<file path="config.mk">
export PLATFORM = ihp-sg13g2
export DESIGN_NAME = sram_wr_ctl
export DESIGN_NICKNAME = d
export VERILOG_FILES = /design/src/rtl/sram_wr_ctl_pkg.sv /design/src/rtl/sram_wr_ctl.sv
export SDC_FILE = /design/constraint.sdc
export NUM_CORES = 1
export LEC_CHECK = 0
export BUFFER_PORTS_ARGS = -buffer_cell sg13g2_buf_2
export CAP_MARGIN = 20
export CORE_ASPECT_RATIO = 0.8
export CORE_UTILIZATION = 30
export DETAILED_ROUTE_END_ITERATION = 8
export PLACE_DENSITY = 0.56
export SLEW_MARGIN = 10
export SYNTH_ARGS = -nofsm -noshare
export SYNTH_HDL_FRONTEND = slang
export SYNTH_SLANG_ARGS = --single-unit
</file>
<file path="constraint.sdc">
create_clock -name clk -period 2.8 [get_ports clk]
set_input_delay 0.56 -clock clk [delete_from_list [all_inputs] [get_ports clk]]
set_output_delay 0.56 -clock clk [all_outputs]
set_load 0.1 [all_outputs]
</file>
<file path="src/rtl/sram_wr_ctl_pkg.sv">
// Shared definitions for the packet SRAM write controller and its consumers
// (queue manager). Holds the default geometry, the write-FSM state encoding
// and the descriptor layout handed to the queue manager.
package sram_wr_ctl_pkg;

  localparam int DATA_WIDTH    = 256;
  localparam int ADDR_WIDTH    = 10;
  localparam int PORT_ID_WIDTH = 4;
  localparam int MAX_PKT_WORDS = 64;
  localparam int DESC_LEN_W    = ADDR_WIDTH + 1;

  // Write-path FSM states.
  typedef enum logic [1:0] {
    ST_IDLE = 2'd0,
    ST_PKT  = 2'd1,
    ST_DROP = 2'd2,
    ST_DESC = 2'd3
  } wr_state_e;

  // Descriptor as seen by the queue manager.
  typedef struct packed {
    logic [ADDR_WIDTH-1:0]    addr;
    logic [DESC_LEN_W-1:0]    len;
    logic [PORT_ID_WIDTH-1:0] port;
    logic                     trunc;
  } pkt_desc_t;

endpackage

</file>
<file path="src/rtl/sram_wr_ctl.sv">
// sram_wr_ctl: writes the arbiter's granted beat stream into the shared
// packet SRAM as a ring buffer and issues one descriptor per packet.
// Ports:
//   clk, rst                       clock, synchronous active-high reset
//   in_valid/in_ready/in_sop/in_eop/in_port/data_in   beat stream in
//   sram_we/sram_waddr/sram_wdata  registered SRAM write port
//   desc_valid/desc_ready/desc_addr/desc_len/desc_port/desc_trunc
//                                  descriptor handshake to queue manager
//   free_valid/free_len            space returned by the queue manager
//   used_words                     occupied SRAM words
//   err_sop                        one-cycle protocol error pulse
module sram_wr_ctl
  import sram_wr_ctl_pkg::*;
#(
  parameter int data_width    = DATA_WIDTH,
  parameter int addr_width    = ADDR_WIDTH,
  parameter int port_id_width = PORT_ID_WIDTH,
  parameter int max_pkt_words = MAX_PKT_WORDS
) (
  input  logic                     clk,
  input  logic                     rst,
  input  logic                     in_valid,
  output logic                     in_ready,
  input  logic                     in_sop,
  input  logic                     in_eop,
  input  logic [port_id_width-1:0] in_port,
  input  logic [data_width-1:0]    data_in,
  output logic                     sram_we,
  output logic [addr_width-1:0]    sram_waddr,
  output logic [data_width-1:0]    sram_wdata,
  output logic                     desc_valid,
  input  logic                     desc_ready,
  output logic [addr_width-1:0]    desc_addr,
  output logic [addr_width:0]      desc_len,
  output logic [port_id_width-1:0] desc_port,
  output logic                     desc_trunc,
  input  logic                     free_valid,
  input  logic [addr_width:0]      free_len,
  output logic [addr_width:0]      used_words,
  output logic                     err_sop
);

  localparam int len_w = addr_width + 1;
  localparam int depth = 2 ** addr_width;

  localparam logic [len_w-1:0]      depth_c   = len_w'(depth);
  localparam logic [len_w-1:0]      max_c     = len_w'(max_pkt_words);
  localparam logic [len_w-1:0]      len_one_c = len_w'(1);
  localparam logic [len_w-1:0]      len_zro_c = len_w'(0);
  localparam logic [addr_width-1:0] ptr_one_c = addr_width'(1);

  wr_state_e             state_r;
  logic [addr_width-1:0] wr_ptr_r;
  logic [len_w-1:0]      used_r;
  logic [len_w-1:0]      len_r;

  logic                  space_ok_s;
  logic                  accept_s;
  logic                  write_s;
  logic                  desc_hs_s;
  logic [len_w-1:0]      len_nxt_s;
  logic [len_w-1:0]      free_s;
  logic [len_w-1:0]      wrote_s;
  logic [len_w-1:0]      used_nxt_s;

  // A packet may only start when a worst-case packet fits, so PKT never stalls.
  assign space_ok_s = (depth_c - used_r) >= max_c;
  assign accept_s   = in_valid && in_ready;
  assign desc_hs_s  = desc_valid && desc_ready;

  // Ready per state; in IDLE only a SOP beat lacking headroom is held off.
  always_comb begin
    in_ready = 1'b0;
    case (state_r)
      ST_IDLE: begin
        if (in_sop && !space_ok_s) begin
          in_ready = 1'b0;
        end else begin
          in_ready = 1'b1;
        end
      end
      ST_PKT:  in_ready = 1'b1;
      ST_DROP: in_ready = 1'b1;
      ST_DESC: in_ready = 1'b0;
      default: in_ready = 1'b0;
    endcase
  end

  // Beats reach SRAM on an accepted SOP in IDLE or any accepted beat in PKT.
  always_comb begin
    write_s = 1'b0;
    case (state_r)
      ST_IDLE: write_s = accept_s && in_sop;
      ST_PKT:  write_s = accept_s;
      ST_DROP: write_s = 1'b0;
      ST_DESC: write_s = 1'b0;
      default: write_s = 1'b0;
    endcase
  end

  // Length after this beat: a SOP restarts the count at one.
  always_comb begin
    if (state_r == ST_IDLE) begin
      len_nxt_s = len_one_c;
    end else begin
      len_nxt_s = len_r + len_one_c;
    end
  end

  // Occupancy update: write and free in the same cycle net out exactly.
  always_comb begin
    if (free_valid) begin
      free_s = free_len;
    end else begin
      free_s = len_zro_c;
    end
    if (write_s) begin
      wrote_s = len_one_c;
    end else begin
      wrote_s = len_zro_c;
    end
    used_nxt_s = used_r + wrote_s - free_s;
  end

  // Registered SRAM write port, pointer and occupancy counters.
  always_ff @(posedge clk) begin
    if (rst) begin
      sram_we    <= 1'b0;
      sram_waddr <= '0;
      sram_wdata <= '0;
      wr_ptr_r   <= '0;
      len_r      <= '0;
      used_r     <= '0;
      used_words <= '0;
    end else begin
      sram_we    <= write_s;
      used_r     <= used_nxt_s;
      used_words <= used_nxt_s;
      if (write_s) begin
        sram_waddr <= wr_ptr_r;
        sram_wdata <= data_in;
        // Natural overflow of the pointer gives the ring wrap.
        wr_ptr_r   <= wr_ptr_r + ptr_one_c;
        len_r      <= len_nxt_s;
      end
    end
  end

  // Packet FSM with registered descriptor and error outputs.
  always_ff @(posedge clk) begin
    if (rst) begin
      state_r    <= ST_IDLE;
      desc_valid <= 1'b0;
      desc_addr  <= '0;
      desc_len   <= '0;
      desc_port  <= '0;
      desc_trunc <= 1'b0;
      err_sop    <= 1'b0;
    end else begin
      err_sop <= 1'b0;
      case (state_r)
        ST_IDLE: begin
          if (accept_s && in_sop) begin
            desc_addr  <= wr_ptr_r;
            desc_port  <= in_port;
            desc_trunc <= 1'b0;
            if (in_eop) begin
              state_r    <= ST_DESC;
              desc_valid <= 1'b1;
              desc_len   <= len_nxt_s;
            end else if (len_nxt_s == max_c) begin
              state_r    <= ST_DROP;
              desc_trunc <= 1'b1;
            end else begin
              state_r <= ST_PKT;
            end
          end else if (accept_s) begin
            // Orphan body beat: discarded, flagged.
            err_sop <= 1'b1;
          end
        end
        ST_PKT: begin
          if (accept_s) begin
            // A stray SOP mid-packet is stored as an ordinary beat.
            err_sop <= in_sop;
            if (in_eop) begin
              state_r    <= ST_DESC;
              desc_valid <= 1'b1;
              desc_len   <= len_nxt_s;
            end else if (len_nxt_s == max_c) begin
              state_r    <= ST_DROP;
              desc_trunc <= 1'b1;
            end
          end
        end
        ST_DROP: begin
          if (accept_s && in_eop) begin
            state_r    <= ST_DESC;
            desc_valid <= 1'b1;
            desc_len   <= len_r;
          end
        end
        ST_DESC: begin
          if (desc_hs_s) begin
            state_r    <= ST_IDLE;
            desc_valid <= 1'b0;
            desc_trunc <= 1'b0;
          end
        end
        default: begin
          state_r    <= ST_IDLE;
          desc_valid <= 1'b0;
        end
      endcase
    end
  end

endmodule

</file>
# [After elaboration in Yosys (flattened, before gate mapping)]
# Cells that the tools add are included.
[op_classes] add_sub_neg=5 order_cmp=1 eq_ne=11 n_mux=37 reduce_logical=16
[ops] op="11-bit 2-to-1 mux" count=6
[ops] op="11-bit one-hot mux with 3 select lines" count=1
[ops] op="1-bit 2-to-1 mux" count=16
[ops] op="2-bit 2-to-1 mux" count=8
[ops] op="2-bit inequality test, second input constant" count=6
[ops] op="11-bit by 1-bit adder with 11-bit output, second input constant" count=1
[ops] op="11-bit adder" count=1
[ops] op="11-bit by 7-bit equality test with 1-bit output, second input constant" count=1
[ops] op="11-bit by 7-bit greater-or-equal comparator with 1-bit output, second input constant" count=1
[ops] op="11-bit subtractor" count=1
[ops] op="11-bit subtractor, first input constant" count=1
[ops] op="10-bit by 1-bit adder with 10-bit output, second input constant" count=1
[ops] op="1-bit one-hot mux with 3 select lines" count=3
[ops] op="2-bit one-hot mux with 4 select lines" count=1
[ops] op="4-bit AND reduction" count=2
[ops] op="6-bit AND reduction" count=1
[ops] op="3-bit nonzero test" count=2
[ops] op="1-bit logical AND" count=5
[ops] op="5-bit AND reduction" count=1
[ops] op="2-bit equality test, second input constant" count=2
[ops] op="1-bit one-hot mux with 4 select lines" count=1
[ops] op="2-bit OR reduction" count=2
[ops] op="3-bit inequality test, second input constant" count=1
[ops] op="2-bit by 1-bit equality test with 1-bit output, second input constant" count=1
[ops] op="other kinds (4)" count=4
[word_totals] regBits=329 input_bits=278 out_inout_bits=307

# [Longest topological paths before layout]
[logic_depth] word_depth=12 depth_mapped=12 mapped_depth_nobuf=7

# [Worst setup path after synthesis]
# No wires, ideal clock.
[synth_timing] path_kind="register to output" from="register used_r[1]" to="output port in_ready" arrival_ns=1.646 required_time_ns=2.240 setup_slack_ns=0.594 path_stages_with_launch=7 path_buffers=1 cell_sequence="dfrbpq_1 -> buf_4 -> nor4_2 -> nand2_1 -> mux2_1 -> nor2_1 -> nor2_1"
[synth_via] elab_chain_len=6
[synth_rtl] item="start: declaration" line="sram_wr_ctl.sv:54" text="logic [len_w-1:0] used_r;"
[synth_rtl] item="start signal: assignment" line="sram_wr_ctl.sv:137" text="used_r <= used_nxt_s;"
[synth_rtl] item="11-bit subtractor" line="sram_wr_ctl.sv:67" text="assign space_ok_s = (depth_c - used_r) >= max_c;"
[synth_rtl] item="11-bit by 7-bit greater-or-equal comparator with 1-bit output" line="sram_wr_ctl.sv:67"
[synth_rtl] item="1-bit zero test" line="sram_wr_ctl.sv:76" text="if (in_sop && !space_ok_s) begin"
[synth_rtl] item="1-bit logical AND" line="sram_wr_ctl.sv:76"
[synth_rtl] item="1-bit 2-to-1 mux" line="sram_wr_ctl.sv:76"
[synth_rtl] item="1-bit one-hot mux with 3 select lines" line="sram_wr_ctl.sv:74" text="case (state_r)"
[synth_rtl] item="end: declaration" line="sram_wr_ctl.sv:23" text="output logic in_ready,"
# No other way between the ends.

# [Final worst setup path]
[layout_timing] from="register state_r[0]" to="register sram_wdata[77]"
[layout_via] elab_chain_len=6
[layout_rtl] item="start: declaration" line="sram_wr_ctl.sv:52" text="wr_state_e state_r;"
[layout_rtl] item="start signal: assignment" line="sram_wr_ctl.sv:152" text="state_r <= ST_IDLE;"
[layout_rtl] item="start signal: assignment" line="sram_wr_ctl.sv:168" text="state_r <= ST_DESC;"
[layout_rtl] item="start signal: assignment" line="sram_wr_ctl.sv:172" text="state_r <= ST_DROP;"
[layout_rtl] item="2-bit equality test / 2-bit by 1-bit equality test with 1-bit output (equally long branches)" line="sram_wr_ctl.sv:74, sram_wr_ctl.sv:92"
[layout_rtl] item="2-bit OR reduction (no line)"
[layout_rtl] item="1-bit one-hot mux with 3 select lines" line="sram_wr_ctl.sv:74"
[layout_rtl] item="1-bit logical AND" line="sram_wr_ctl.sv:68" text="assign accept_s = in_valid && in_ready;"
[layout_rtl] item="1-bit logical AND" line="sram_wr_ctl.sv:93" text="ST_IDLE: write_s = accept_s && in_sop;"
[layout_rtl] item="1-bit one-hot mux with 3 select lines *" line="sram_wr_ctl.sv:92" text="case (state_r)"
[layout_rtl] item="end signal: assignment" line="sram_wr_ctl.sv:141" text="sram_wdata <= data_in;"
[layout_rtl] item="end: declaration" line="sram_wr_ctl.sv:30" text="output logic [data_width-1:0] sram_wdata,"
# Mark *: on every way between the ends. The rest lies on a longest branch, timed or not.
# A chain may end at the register's enable or synchronous reset.

==> qor.txt <==
first-pass GRT wire length: 110000 um
Die Y-Extent: 309 um
initial antenna violation count: 0
Register Area: 16100 um2
IO Count: 585
DR vias: 14300
R2R Path End: sram_wdata[77]$_SDFFE_PP0P_
Placed Cells: 2666
Min-Delay Endpoint: sram_wdata[136]$_SDFFE_PP0P_
Fin Setup TNS: 0 ns
tapcell count: 0
CTS tree: done
Final Critical Period: 2.15 ns
Core ar.: 92900 um2
unrepaired setup endpoints after global routing: no
Final Non-Filler Cells: 2725
Pwr Total: 14.3 mW
Worst Skew: 0.00953 ns
max-cap violations: 0
# fillers: 5822
max frequency: 466 MHz
Post-Place Worst Slack: 0.550 ns
ANT cells: 0
Seq/Total Area, Yosys: 57.4%
Hold Path Origin: sram_wdata[136]$_SDFFE_PP0P_
endpoint class of the critical path: flip-flop
root buf cell: buf_16
setup ws final: 0.653 ns
Area growth syn-to-layout: 37.4%
Seq cells post-synth: 329
vias per inst: 5.24
Routed Antenna Nets: 0
CP arrival: 2.30 ns
slowest stage cell, crit path: a221oi_1
post-synth cell types: 35
type of the worst min-delay path: reg2reg
mapped cell area: 28100 um2
First DRT Iteration DRCs: 679
most frequent cell after synthesis: nand2_1
Layout Nets: 2997
chip width: 377 um
CP cell instances: buf_1, and2_1, o21ai_1, inv_1, a221oi_1, buf_2, buf_1, buf_1, nand2_1, a21oi_1
Clock Tree Buf Depth: 3
share of layout cells above drive strength 1: 24.3%
worst reg2reg path depth: 10
total die area: 116000 um2
Rows: 72
max-fanout violation count: 0
predominant post-synthesis flop cell: dfrbpq_1
CP startpoint kind: flip-flop
Starting Density: 30.2%
post-synth top area cell: dfrbpq_1
Least-Margin Pin Slew: 0.433 ns
r2r startpoint: state_r[0]$_SDFFE_PP0P_
status: finished, final reports clean
worst hold stages: 2
final-report hold violation count: 0
syn_area_per_cell: 16.5 um2
GRT Resource Usage Total: 8.12%
wirelength, routed: 74500 um
drt pass-1 iters: 5
DR DRC count: 0
worst hold slack: 0.293 ns
htree depth: 3
clock sink count: 329
drt wl/cell: 27.4 um
final worst path period share: 76.7%
Crit Path Max Fanout: 8
Critical Path Most Common Cell: buf_1
# Post-CTS Setup Buffers: 0
largest net degree at the start of global routing: 9
Worst Path Required: 2.95 ns
IO Port Bufs: 584
CTS buffer count: 51
r2r setup slk: 0.65 ns
power per cell area: 370 nW/um2
dpl hpwl: 61600 um
warning count from the yosys run: 1
Placer Congestion: 0.550
Worst path max stage delay: 0.38 ns
Skew-Pair Late Insertion Delay: 0.28 ns
Leakage: 3590 nW
Hold Buf Count CTS: 0
Synth top area share: 57.4%
Peak VDD IR: 13.9 mV
Setup Viol. Count Final: 0
Setup CP Type: reg2reg
most frequent cells after synthesis: nand2_1, dfrbpq_1, a21oi_1
GR Overflow Total: 0
vias in the first global route: 15000
slew margin rel.: 82.7%
Post-CTS Resized: 0
clk slew on worst S/H paths: 0.02 ns
ranking of synthesized cells by area: dfrbpq_1, nand2_1, a21oi_1
Cells after Synth: 1700
Pins Over Slew Limit: 0
area of the multi-input gates: 10500 um2
-- worst max path at each step --
| stage | startpoint | end | slack (ns) |
|---|---|---|---|
| after global placement | in_sop | sram_wdata[115]$_SDFFE_PP0P_ | 0.60 |
| after floorplan | used_r[1]$_SDFF_PP0_ | in_ready | 0.59 |
| after CTS | state_r[0]$_SDFFE_PP0P_ | sram_wdata[72]$_SDFFE_PP0P_ | 0.56 |
| after detailed placement | in_sop | sram_wdata[77]$_SDFFE_PP0P_ | 0.55 |
| final | state_r[0]$_SDFFE_PP0P_ | sram_wdata[77]$_SDFFE_PP0P_ | 0.65 |
| after global routing | state_r[0]$_SDFFE_PP0P_ | sram_wdata[77]$_SDFFE_PP0P_ | 0.34 |
-- state kept, by name, summed over array words and instances, names as in the netlist --
name        flops
desc_valid      1
sram_we         1
desc_trunc      1
state_r         2
len_r          11
desc_addr      10
desc_len       11
err_sop         1
wr_ptr_r       10
desc_port       4
sram_waddr     10
sram_wdata    256
used_r         11
-- cells in the final DEF, fill, tap and decap left out --
cell,instances
a21o_1,11
a21oi_1,298
a221oi_1,20
a22oi_1,15
and2_1,20
and3_1,7
and4_1,4
buf_1,181
buf_16,58
buf_2,597
buf_4,1
buf_8,2
dfrbpq_1,329
inv_1,25
inv_2,1
mux2_1,20
nand2_1,567
nand2b_1,9
nand2b_2,1
nand3_1,14
nand3b_1,2
nand4_1,11
nor2_1,50
nor2_2,1
nor2b_1,24
nor3_1,31
nor4_1,4
nor4_2,1
o21ai_1,36
or2_1,8
or3_1,3
or4_1,6
tiehi,329
xnor2_1,25
xor2_1,14
-- worst max-delay path, delay by kind of cell (launching register included) --
family | cells | cell delay [ns]
AO/OA/AOI/OAI | 3 | 0.67
AND/OR/NAND/NOR | 2 | 0.25
flip-flops | 1 | 0.20
buffers and inverters | 5 | 0.91
-- cell type report --
type | count | area share [%]
sequential | 329 | 41.8
multi-input combinational | 1202 | 27.2
timing repair buffer | 781 | 17.6
clock buffer | 58 | 6.82
tie | 329 | 6.19
inverter | 25 | 0.358
clock inverter | 1 | 0.0141
-- logic make-up after synthesis --
| kind of cell | Yosys count | synth area share (%) |
|---|---|---|
| AOI/OAI and AO/OA | 380 | 12.9 |
| xor gates and xnor gates | 39 | 2.02 |
| buffers and inverters | 168 | 5.15 |
| DFF | 329 | 57.4 |
| muxes | 20 | 1.29 |
| other | 1 | 0.0259 |
| and+or+nand+nor | 763 | 21.2 |
-- stage by stage --
step	instance area, um2	utilization (%)
final	38600	41.5
after global routing	38600	41.5
after CTS	38600	41.5
after detailed placement	35900	38.7
after global placement	35900	38.7
after floorplan	30400	-
-- metal layers --
layer | share of wire, % | routed length (um) | track usage (%) | vias to the layer above
Metal5 | 0 | 0 | 0 | -
Metal4 | 1.9 | 1390 | 0.0294 | 0
Metal3 | 39 | 29000 | 11.8 | 202
Metal2 | 59 | 44100 | 21.7 | 6487
Metal1 | - | - | - | 7590
-- report_power, final --
group | internal, mW | switching (mW)
Combinational | 0.743 | 2.06
Clock | 3.01 | 1.50
Sequential | 6.81 | 0.143
Power figures use the tool's default switching activity.
